## config.mk

```make
export PLATFORM = asap7
export DESIGN_NAME = io_bridge
export DESIGN_NICKNAME = d
export VERILOG_FILES = /design/src/rtl/io_bridge.sv
export SDC_FILE = /design/constraint.sdc
export NUM_CORES = 1
export LEC_CHECK = 0
export ABC_CLOCK_PERIOD_IN_PS = 930
export BUFFER_PORTS_ARGS = -buffer_cell BUFx2_ASAP7_75t_R
export CAP_MARGIN = 20
export CORE_MARGIN = 3
export CORE_UTILIZATION = 25
export CORNER = TC
export CTS_BUF_LIST = BUFx4_ASAP7_75t_R
export DETAILED_ROUTE_END_ITERATION = 16
export PLACE_DENSITY_LB_ADDON = 0.2
export SLEW_MARGIN = 20
export SYNTH_ARGS = -nofsm -noshare
export SYNTH_HDL_FRONTEND = slang
export SYNTH_SLANG_ARGS = --single-unit
```

## constraint.sdc

```tcl
# times in ps, capacitances in fF
create_clock -name clk -period 930 [get_ports clk]
set_input_delay 139.5 -clock clk [delete_from_list [all_inputs] [get_ports clk]]
set_output_delay 139.5 -clock clk [all_outputs]
set_load 0.5 [all_outputs]
```

## src/rtl/io_bridge.sv

```systemverilog
// io_bridge: CPU IO-channel responder with RX/TX byte FIFOs, UART TX sequencer and error status.
module io_bridge #(
    parameter int DEPTH = 16,
    parameter int AW    = 4
) (
    input  logic       clk,
    input  logic       rst,
    output logic [7:0] io_in_data,
    input  logic       io_in_rdy,
    output logic       io_in_vld,
    input  logic [7:0] io_out_data,
    output logic       io_out_rdy,
    input  logic       io_out_vld,
    output logic [4:0] io_err,
    input  logic       err_clr,
    input  logic [7:0] rx_data,
    input  logic       rx_stb,
    input  logic       rx_ferr,
    output logic [7:0] tx_data,
    output logic       tx_start,
    input  logic       tx_busy
);
    typedef enum logic [1:0] {S_IDLE, S_LOAD, S_HOLD, S_WAIT} tx_state_t;
    localparam logic [AW:0] FULL = DEPTH[AW:0];
    logic [7:0]    rx_mem [DEPTH];
    logic [7:0]    tx_mem [DEPTH];
    logic [AW-1:0] rx_wr, rx_rd, tx_wr, tx_rd;
    logic [AW:0]   rx_count, tx_count;
    logic [2:0]    sticky, events;
    logic          rx_full, tx_full, rx_push, rx_pop, tx_push, tx_pop, stalled;
    tx_state_t     state, next;
    assign rx_full    = rx_count == FULL;
    assign tx_full    = tx_count == FULL;
    assign io_in_vld  = rx_count != '0;
    assign io_in_data = rx_mem[rx_rd];
    assign io_out_rdy = !tx_full;
    assign rx_pop     = io_in_rdy & io_in_vld;
    assign rx_push    = rx_stb & (!rx_full | rx_pop);
    assign tx_push    = io_out_vld & io_out_rdy;
    assign tx_pop     = state == S_LOAD;
    assign tx_start   = state == S_LOAD;
    assign events     = {stalled & !io_out_vld, rx_stb & rx_ferr, rx_stb & rx_full & !rx_pop};
    assign io_err     = {tx_full, rx_full, sticky};
    always_comb begin
        next = state;
        next = (state == S_IDLE) ? ((tx_count != '0 && !tx_busy) ? S_LOAD : S_IDLE) :
               (state == S_LOAD) ? S_HOLD :
               (state == S_HOLD) ? S_WAIT :
               (tx_busy ? S_WAIT : S_IDLE);
    end
    always_ff @(posedge clk or posedge rst) begin
        if (rst) begin
            rx_mem   <= '{default: '0};
            rx_wr    <= '0;
            rx_rd    <= '0;
            rx_count <= '0;
        end else begin
            if (rx_push) begin
                rx_mem[rx_wr] <= rx_data;
                rx_wr         <= rx_wr + 1'b1;
            end
            if (rx_pop)
                rx_rd <= rx_rd + 1'b1;
            rx_count <= rx_count + (AW+1)'(rx_push) - (AW+1)'(rx_pop);
        end
    end
    // tx_data is captured on entry to LOAD so it is already valid during the tx_start pulse
    always_ff @(posedge clk or posedge rst) begin
        if (rst) begin
            tx_mem   <= '{default: '0};
            tx_wr    <= '0;
            tx_rd    <= '0;
            tx_count <= '0;
            tx_data  <= '0;
            state    <= S_IDLE;
        end else begin
            if (tx_push) begin
                tx_mem[tx_wr] <= io_out_data;
                tx_wr         <= tx_wr + 1'b1;
            end
            if (tx_pop)
                tx_rd <= tx_rd + 1'b1;
            if (state == S_IDLE && next == S_LOAD)
                tx_data <= tx_mem[tx_rd];
            tx_count <= tx_count + (AW+1)'(tx_push) - (AW+1)'(tx_pop);
            state    <= next;
        end
    end
    always_ff @(posedge clk or posedge rst) begin
        if (rst) begin
            sticky  <= '0;
            stalled <= 1'b0;
        end else begin
            sticky  <= (sticky & {3{~err_clr}}) | events;
            stalled <= io_out_vld & !io_out_rdy;
        end
    end
endmodule

```

==> reports/qor.txt, run 1 <==
Crit Path Class: flip-flop to output pin
Net switching share of the total power: 35.23%
CTS tree: done
Fraction of registers with async set/reset: 100.0%
Hold_buf cts: 0
Area of the die: 0.001312 sq mm
Final Hold Fails: 0
Clock latency at the later pin of the worst-skew pair: 107 ps
Worst min path class: primary input to async pin
Crit path largest cell delay: 133 ps
Fmax: 1562 MHz
Cell mode on critical path: AO21x1
Antenna Nets Post-Route: 0
Worst-path clk slew: 18 ps
Clock power share: 15.2%
Mapped Area: 228.3 sq um
Final setup vio count: 0
Fill cell count: 4,142
Skew final: 9.448 ps
N_diodes: 0
Site Rows: 111
Layout area overhead: 10.76%
Routed length per placed instance: 2.641 um
Slew headroom: 28.15%
Critical Path RT: 791 ps
Slew @ Worst Pin: 229.9 ps
Flop pwr share: 40.1%
Largest net degree at the start of global routing: 152
Post-Synthesis Cells: 1,554
Ys flop type: DFFASRHQNx1
Postcts setup bufs: 0
Worst r2r path cells: 9
Count of state elements after synthesis: 296
Io pins: 48
CP Cell Sequence: BUFx3, NAND2x1, OA211x2, OA21x2, AO21x1, AO21x1, BUFx2
Grt ovf: 0
Storage cell area: 112.2 sq um
Crit path DAT: 501 ps
Final WL: 5.663 mm
DR iter-0 viols: 382
Starting Density: 25.23%
Die Ht: 36.22 um
Number of buffers created by CTS: 55
Post-Layout Cell Count: 2,144
Tmin final: 640.2 ps
Power density cells: 8099 mW/mm^2
Cts repair resizes: 0
Status: completed
YS warnings: 1
Synth top area cells: DFFASRHQNx1 49%, NAND2x1 13%, OA21x2 12%
Fin nets: 1,851
DR pass1 iterations: 5
Routed wl M4: 345 um
CP Capture Type: output pin
Vias in the first global route: 13,280
Slew Limit Fails: 0
Most frequent cell after synthesis: NAND2x1
Leak pwr: 160.8 nW
Gr usage total: 5.028%
Slowest CP cell: DFFASRHQNx1
Via density: 7.094
Critical path startpoint category: flip-flop
Post-synthesis sequential area ratio: 49.16%
Synth area leader: DFFASRHQNx1
M3 routed WL: 2.761 mm
Sink Count: 296
Syn_area_per_cell: 0.1469 sq um
Core outline area: 904.7 sq um
Port Buf Inserts: 47
# DRC: 0
First-pass GRT wire length: 8.314 mm
Placer Congestion: 0.5417
Logic pwr share: 44.6%
Max VDD drop: 1535 uV
Cell variety after synth: 35
Area of the multi-input gates: 99.65 sq um
Final TNS setup: 0 ps
M2 WL: 2.341 mm
CTS root buf: BUFx4
Clock buffer depth: 3
Unrepaired setup endpoints after global routing: false
Die width: 36.22 um
Area share of the largest cell type after synthesis: 49.16%
Share of layout cells above drive strength 1: 32.32%
Pint: 1.326 mW
Inst Count DP: 2,041
Htree depth: 2
Switching power: 0.7214 mW
Synth top cells by count: 330 x NAND2x1, 296 x DFFASRHQNx1, 270 x OA21x2
Tcrit/Tclk final: 68.83%
Max-cap check violation count: 0
Largest fanout on the critical path: 46
DPL Wire Length: 3.483 mm
Via count: 15,210
[worst max-delay path: cells and delay by family (launching register included)]
kind / cells / cell delay, ps
flops: 1 / 133
simple gates: 1 / 19
compound gates: 4 / 115
buf+inv: 2 / 96
[worst paths after layout]
kind / from / end / slack (ps)
max: rx_rd[0]$_DFFE_PP0P_ / io_in_data[2] / 290
min: rst / tx_mem[75]$_DFFE_PP0P_ / 38
max reg2reg: tx_count[1]$_DFF_PP0_ / tx_count[4]$_DFF_PP0_ / 517
min reg2reg: stalled$_DFF_PP0_ / sticky[2]$_DFF_PP0_ / 47
max in group asynchronous: rst / stalled$_DFF_PP0_ / 734
min in group clk: err_clr / sticky[2]$_DFF_PP0_ / 44
[flip-flops by register name, indices dropped and copies added (netlist names)]
register	flops
tx_mem	128
stalled	1
sticky	3
state	2
rx_wr	4
tx_count	5
tx_wr	4
tx_rd	4
rx_rd	4
rx_mem	128
tx_data	8
rx_count	5
[cell families after synthesis]
group                      synth area share (%)
and+or+nand+nor                           19.79
other                                   0.01916
AOI/OAI and AO/OA                         22.00
buffers and inverters                     7.167
xor gates and xnor gates                  1.686
adders and majority gates                0.1788
DFF                                       49.16
[layout by cell type (no fill, tap or decap), types with 5 or more instances in the layout]
master / synthesis / layout
AND2x2: 67 / 67
AND3x1: 18 / 18
AO21x1: 93 / 93
AO221x1: 20 / 20
BUFx2: 85 / 47
BUFx3: 38 / 5
BUFx4: 0 / 85
DFFASRHQNx1: 296 / 296
INVx1: 107 / 105
INVx2: 0 / 13
NAND2x1: 330 / 330
OA211x2: 64 / 64
OA21x2: 270 / 270
OAI21x1: 11 / 11
OAI22x1: 10 / 10
OR2x2: 18 / 18
OR3x1: 29 / 29
OR4x1: 25 / 25
OR5x1: 8 / 8
TIEHIx1: 1 / 296
XNOR2x2: 22 / 22
[layout make-up]
cell class / instances / share of cell area, %
Clock buffer: 85 / 3.431
Sequential cell: 296 / 44.38
Tap cell: 278 / 3.206
Tie cell: 296 / 5.121
Timing Repair Buffer: 58 / 2.243
Inverter: 107 / 1.897
Clock inverter: 13 / 0.3056
Multi-Input combinational cell: 1011 / 39.42
[power by group through the flow]
| stage | Clock, mW | Sequential [mW] | Combinational [mW] |
|---|---|---|---|
| after floorplan | 0 | 0.787 | 0.846 |
| after global placement | 0 | 0.833 | 0.912 |
| after detailed placement | 0 | 0.831 | 0.913 |
| after CTS | 0.319 | 0.823 | 0.918 |
| after global routing | 0.335 | 0.835 | 0.964 |
| final | 0.312 | 0.822 | 0.914 |
[per-layer routing]
layer | global-route usage [%] | part of all wire, % | vias to the layer above
M1 | - | - | 5430
M2 | 11.65 | 41 | 9052
M3 | 10.07 | 49 | 599
M4 | 1.313 | 6.1 | 128
M5 | 1.407 | 3.8 | 0
M6 | 0 | 0 | 0
M7 | 0 | 0 | -
[metrics by stage]
stage / utilization, % / hold WS, ps / cell area (sq um) / worst slack [ps] / power (mW)
floorplan: - / 51.69 / 241.2 / 388.8 / 1.633
global placement: 26.73 / 55.18 / 241.8 / 415.3 / 1.744
detailed placement: 26.73 / 54.63 / 241.8 / 407.8 / 1.745
CTS: 27.77 / 35.59 / 251.2 / 288.5 / 2.060
global route: 27.95 / 24.29 / 252.8 / 263.0 / 2.135
finish: 27.95 / 37.53 / 252.8 / 289.8 / 2.048
Note: power is estimated with default switching activity, not from simulation.
==> inputs of run 2 (changes only) <==
ABC_CLOCK_PERIOD_IN_PS = 561   (was 930)
clock period = 561 ps   (was 930 ps; I/O delays follow)
==> run 2 against run 1 <==
Register-to-register slack got worse by 360 ps. Die area unchanged. Non-clock buffer count is 8 higher. Critical path depth did not move. Global-route usage increased by 0.096 points. Combinational power rose by 67%. Utilization is 0.12 points lower. Sequential power up 64%. Total power grew 65%. Final cell count about the same. Hold slack worse by 20 ps. Critical path type unchanged. Critical endpoint is now io_in_data[5]. Largest power group unchanged. Highest routed layer unchanged.
==> reports/qor.txt, run 2 (synthesis results as in run 1) <==
Routed wl M4: 334 um (-3.2%)
Post-route cell area: 251.7 sq um (-0.44%)
Fin nets: 1,859 (+0.43%)
Cts repair resizes: 0 (unchanged)
Critical Path RT: 477 ps (-314 ps)
Sink Count: 296 (unchanged)
First-pass GRT wire length: 8.463 mm (+1.8%)
CP Capture Type: output pin
Inst Count DP: 2,046 (+0.24%)
DPL Wire Length: 3.569 mm (+2.5%)
Core outline area: 904.7 sq um (unchanged)
Min-Delay Path Depth: 3
Status: completed
Clock buffer depth: 3 (unchanged)
Reg2reg setup slack: 155 ps (-362 ps)
Crit path DAT: 425 ps (-75 ps)
Post-Layout Cell Count: 2,146 (+0.093%)
Unrepaired setup endpoints after global routing: false
Post-DP Area: 242.4 sq um (+0.25%)
Grt ovf: 0 (unchanged)
Starting Density: 25.23% (unchanged)
Final setup vio count: 0 (unchanged)
Crit Path Class: flip-flop to output pin
Final WL: 5.744 mm (+1.4%)
Tmin final: 509.4 ps
N_diodes: 0 (unchanged)
Worst-path clk slew: 19 ps (about the same)
Share of layout cells above drive strength 1: 32.39% (+0.072 points)
Largest fanout on the critical path: 46 (unchanged)
Crit path capture: io_in_data[5]
Gr usage total: 5.124% (+0.096 points)
Max VDD drop: 3281 uV (+110%)
Top Registers: rx_mem x128, tx_mem x128, tx_data x8
Worst min path class: primary input to flip-flop
Placer Congestion: 0.5473 (+1.0%)
FF-to-FF End: tx_count[4]$_DFF_PP0_
Tcrit/Tclk final: 90.79%
Slew @ Worst Pin: 248.8 ps (+18.85 ps)
Via density: 7.120 (+0.37%)
Number of buffers created by CTS: 55 (unchanged)
# DRC: 0 (unchanged)
Commonest non-fill, non-tap cell in the layout: NAND2x1
Port Buf Inserts: 47 (unchanged)
Crit. Startpoint: rx_rd[0]$_DFFE_PP0P_
Max-cap check violation count: 0 (unchanged)
Power density cells: 13,400 mW/mm^2 (+65%)
Fmax: 1963 MHz
Site Rows: 111 (unchanged)
Slew Limit Fails: 0 (unchanged)
M3 routed WL: 2.940 mm (+6.5%)
Io pins: 48 (unchanged)
Largest net degree at the start of global routing: 94 (-38%)
CTS tree: done
Worst flop-to-flop path startpoint: tx_count[1]$_DFF_PP0_
Vias in the first global route: 13,490 (+1.6%)
Leak pwr: 158.8 nW (-1.2%)
DR iter-0 viols: 396 (+3.7%)
Final TNS setup: 0 ps (unchanged)
Clock latency at the later pin of the worst-skew pair: 105 ps (-3 ps)
DR pass1 iterations: 4 (-1)
Layout area overhead: 10.28%
Area of the die: 0.001312 sq mm (unchanged)
Die width: 36.22 um (unchanged)
Via count: 15,280 (+0.47%)
Routed length per placed instance: 2.677 um (+1.3%)
Worst r2r path cells: 9 (unchanged)
Slew headroom: 22.26% (-5.9 points)
M2 WL: 2.285 mm (-2.4%)
Htree depth: 2 (unchanged)
Final Hold Fails: 0 (unchanged)
Critical path startpoint category: flip-flop
Die Ht: 36.22 um (unchanged)
CTS root buf: BUFx4
Most frequent cells in the layout: 330 x NAND2x1, 296 x DFFASRHQNx1, 296 x TIEHIx1
Antenna Nets Post-Route: 0 (unchanged)
Skew final: 7.852 ps (-1.596 ps)
run 2: worst min-delay path by stage:
stage                                  from                  end
final                               rx_ferr  sticky[1]$_DFF_PP0_
after detailed placement  stalled$_DFF_PP0_  sticky[2]$_DFF_PP0_
after floorplan           stalled$_DFF_PP0_  sticky[2]$_DFF_PP0_
after global routing                rx_ferr  sticky[1]$_DFF_PP0_
after CTS                            rx_stb  sticky[1]$_DFF_PP0_
after global placement    stalled$_DFF_PP0_  sticky[2]$_DFF_PP0_
run 2: worst max-delay path, stage by stage, from the launching register on:
cell and delay (ps):
DFFASRHQNx1 78, BUFx3 64, NAND2x1 16, OA211x2 42, OA21x2 26, AO21x1 26
AO21x1 23, BUFx2 20
run 2: metal layers:
| metal | up-vias | GRT usage [%] | part of all wire (%) |
|---|---|---|---|
| M4 | 122 | 1.145 | 5.8 |
| M6 | 0 | 0 | 0 |
| M2 | 9127 | 11.45 | 40 |
| M7 | - | 0 | 0 |
| M5 | 0 | 1.293 | 3.2 |
| M1 | 5440 | - | - |
| M3 | 591 | 10.87 | 51 |
run 2: power breakdown:
group          internal [mW]  leakage [nW]  switching (mW)
registers               1.08          56.3           0.270
clock network          0.249          9.98           0.243
logic                  0.847          92.4           0.686
run 2: final cells by class:
type,instances,area [sq um]
Clock buffer,77,7.859
Sequential cell,296,112.2
Clock inverter,15,0.8894
Inverter,107,4.797
Multi-Input combinational cell,1011,99.65
Tap cell,278,8.106
Timing Repair Buffer,66,5.263
Fill cell,4158,653.0
Tie cell,296,12.95
run 2: per-stage QoR:
step	hold slack, ps	power, mW	utilization [%]	setup WS (ps)
floorplan	51.69	2.706	-	75.13
global placement	53.75	2.897	26.79	160.0
detailed placement	54.17	2.902	26.79	157.8
CTS	2.027	3.400	27.81	48.83
global route	3.203	3.518	27.82	30.17
finish	17.54	3.373	27.82	51.64
run 2: repair_timing:
action	in CTS	in global routing
hold endpoints to repair	24	4
hold buffers	6	2
endpoints found under the setup margin	0	0
setup buffers	0	0
==> inputs of run 3 (changes only) <==
ABC_AREA = 1   (was default)
==> run 3 against run 2 <==
Total power decreased by 3.6%. Wire length decreased by 3.1%. Sequential share of layout area fell by 1.3 points. Die area increased by 3.0%. Clock-buffer cell count increased by 5. Largest cell class unchanged.
==> reports/qor.txt, run 3 <==
YS warnings: 1 (unchanged)
Ys flop type: DFFASRHQNx1
Via density: 6.926 (-2.7%)
Commonest non-fill, non-tap cell in the layout: AOI21x1
Fmax: 1929 MHz (-1.7%)
CTS root buf: BUFx4
Gr usage total: 4.957% (-0.17 points)
Slowest CP cell: DFFASRHQNx1
M2 WL: 2.294 mm (+0.39%)
Starting Density: 25.23% (about the same)
Count of state elements after synthesis: 296 (unchanged)
Site Rows: 113 (+1.8%)
Reg2reg setup slack: 163 ps (+8 ps)
WP buf/inv: 3 (+1)
Max-cap check violation count: 0 (unchanged)
Post-Layout Cell Count: 2,146 (unchanged)
Synth top area cells: DFFASRHQNx1 47%, AOI21x1 16%, NOR2x1 11%
DR iter-0 viols: 260 (-34%)
Most frequent cells in the layout: 324 x AOI21x1, 307 x NOR2x1, 296 x DFFASRHQNx1, 296 x TIEHIx1, 201 x AO21x1
Cts repair resizes: 0 (unchanged)
Skew final: 9.765 ps (+1.913 ps)
Layout area overhead: 9.655%
Area of the die: 0.001351 sq mm (+3.0%)
Tcrit/Tclk final: 92.40% (+1.6 points)
Worst min path class: primary input to flip-flop
Slew headroom: 29.82% (+7.6 points)
Largest net degree at the start of global routing: 125 (+33%)
Cell variety after synth: 33 (-5.7%)
Grt ovf: 0 (unchanged)
Slew Limit Fails: 0 (unchanged)
Largest fanout on the critical path: 34 (-26%)
Crit path DAT: 434 ps (+9 ps)
CP Capture Type: output pin
Worst r2r path cells: 10 (+1)
Via count: 14,860 (-2.7%)
Clock buffer depth: 3 (unchanged)
M3 routed WL: 2.758 mm (-6.2%)
Power density cells: 12,540 mW/mm^2 (-6.4%)
Clock latency at the later pin of the worst-skew pair: 110 ps (+6 ps)
Die Ht: 36.76 um (+1.5%)
Die width: 36.76 um (+1.5%)
Max VDD drop: 3450 uV (+5.1%)
Critical Path RT: 477 ps (about the same)
Fin nets: 1,852 (-0.38%)
Leak pwr: 159.1 nW (+0.21%)
Critical path startpoint category: flip-flop
Final setup vio count: 0 (unchanged)
Post-Synthesis Cells: 1,515 (-2.5%)
Crit path largest cell delay: 65 ps (-13 ps)
Post-synthesis sequential area ratio: 47.45% (-1.7 points)
Syn_area_per_cell: 0.1561 sq um (+6.3%)
Number of buffers created by CTS: 59 (+7.3%)
FF-to-FF End: rx_count[4]$_DFF_PP0_
Synth area leader: DFFASRHQNx1
Crit Path Class: flip-flop to output pin
Tmin final: 518.4 ps (+9.004 ps)
Routed wl M4: 356 um (+6.6%)
Slew @ Worst Pin: 224.6 ps (-24.17 ps)
Io pins: 48 (unchanged)
Routed length per placed instance: 2.594 um (-3.1%)
Worst-path clk slew: 19 ps (about the same)
CTS tree: done
Unrepaired setup endpoints after global routing: false
Sink Count: 296 (unchanged)
Most frequent cell after synthesis: AOI21x1
Worst flop-to-flop path startpoint: rx_count[2]$_DFF_PP0_
CP Depth: 7 (unchanged)
Crit path capture: io_in_data[5]
Crit. Startpoint: rx_rd[0]$_DFFE_PP0P_
Fraction of registers with async set/reset: 100.0% (unchanged)
Final TNS setup: 0 ps (unchanged)
Area share of the largest cell type after synthesis: 47.45% (-1.7 points)
# DRC: 0 (unchanged)
CP Cell Sequence: INVx2, BUFx3, AO21x1, AOI21x1, OR3x1, AO22x1, BUFx2
DPL Wire Length: 3.557 mm (-0.33%)
Htree depth: 2 (unchanged)
Core outline area: 937.5 sq um (+3.6%)
Final WL: 5.566 mm (-3.1%)
First-pass GRT wire length: 8.399 mm (-0.76%)
Share of layout cells above drive strength 1: 14.98% (-17 points)
Synth top cells by count: 324 x AOI21x1, 307 x NOR2x1, 296 x DFFASRHQNx1
Top Registers: rx_mem x128, tx_mem x128, tx_data x8
Final Hold Fails: 0 (unchanged)
Cell family with most CP delay: buffers and inverters
N_diodes: 0 (unchanged)
Mapped Area: 236.5 sq um (+3.6%)
Vias in the first global route: 13,600 (+0.82%)
DR pass1 iterations: 3 (-1)
Port Buf Inserts: 47 (unchanged)
Inst Count DP: 2,037 (-0.44%)
Placer Congestion: 0.5345 (-2.3%)
Antenna Nets Post-Route: 0 (unchanged)
Postcts setup bufs: 0 (unchanged)
Status: completed
[run 3: changes by cell type after synthesis, sizes merged, moves of 45 or more]
cell	delta
OA211	-63
AO21	+107
AND2	-45
AOI21	+320
OA21	-263
NOR2	+308
NAND2	-271
[run 3: cell type report]
cell class	instances	area, sq um
clock buffer	82	8.369
clock inverter	16	0.9769
fill	4302	678.1
inverter	63	2.901
multi-input combinational	1037	107.5
sequential	296	112.2
tap	283	8.252
tie	296	12.95
timing repair buffer	73	6.197
[run 3: report_power, final]
| group | switching, mW | leakage, nW | internal [mW] |
|---|---|---|---|
| logic | 0.759 | 91.8 | 0.610 |
| registers | 0.277 | 56.6 | 1.09 |
| clock network | 0.252 | 10.7 | 0.264 |
[run 3: metrics by stage]
step | total power, mW | worst slack, ps | hold slack [ps] | util (%) | area (sq um)
after floorplan | 2.586 | 75.13 | 49.78 | - | 249.4
after global placement | 2.758 | 154.3 | 52.52 | 26.54 | 248.8
after detailed placement | 2.771 | 156.2 | 52.70 | 26.54 | 248.8
after CTS | 3.289 | 31.42 | 1.865 | 27.60 | 258.7
after global routing | 3.407 | 15.30 | 1.221 | 27.66 | 259.3
final | 3.251 | 42.64 | 15.44 | 27.66 | 259.3
[run 3: cell families after synthesis]
kind of cell,Yosys count,share of synthesized area (%)
AO/OA/AOI/OAI,575,25.96
XOR/XNOR,23,1.560
adder cells (fa/ha/maj),2,0.1726
buffers and inverters,181,7.090
flip-flops,296,47.45
other,1,0.01850
AND/OR/NAND/NOR,437,17.75
[run 3: how the worst min path moves through the flow]
| stage | start | to | slack (ps) | cells after the start |
|---|---|---|---|---|
| 5_1_grt | rx_ferr | sticky[1]$_DFF_PP0_ | 1 | 3 |
| 2_1_floorplan | stalled$_DFF_PP0_ | sticky[2]$_DFF_PP0_ | 50 | 1 |
| 4_1_cts | rx_stb | sticky[0]$_DFF_PP0_ | 2 | 3 |
| 6_report | rx_ferr | sticky[1]$_DFF_PP0_ | 15 | 3 |
| 3_5_place_dp | stalled$_DFF_PP0_ | sticky[2]$_DFF_PP0_ | 53 | 1 |
| 3_3_place_gp | stalled$_DFF_PP0_ | sticky[2]$_DFF_PP0_ | 53 | 1 |
[run 3: worst register-to-register path, stage delays in order (launching register included)]
cell and delay (ps):
DFFASRHQNx1 81, NAND2x2 36, NOR2x1 26, AOI21x1 33, INVx1 22, XOR2x2 41
NOR2x1 15, FAx1 42, NAND2x1 15, OA211x2 37, XNOR2x2 29
[run 3: timing repair]
item	in CTS	in global routing
hold buffers	8	2
endpoints found under the setup margin	0	0
hold endpoints to repair	30	17
[run 3: per-layer routing]
| layer | GRT usage, % | vias up | part of all wire [%] |
|---|---|---|---|
| M1 | - | 5358 | - |
| M2 | 11.48 | 8870 | 41 |
| M3 | 10.09 | 512 | 50 |
| M4 | 1.300 | 124 | 6.4 |
| M5 | 1.162 | 0 | 2.8 |
| M6 | 0 | 0 | 0 |
| M7 | 0 | - | 0 |
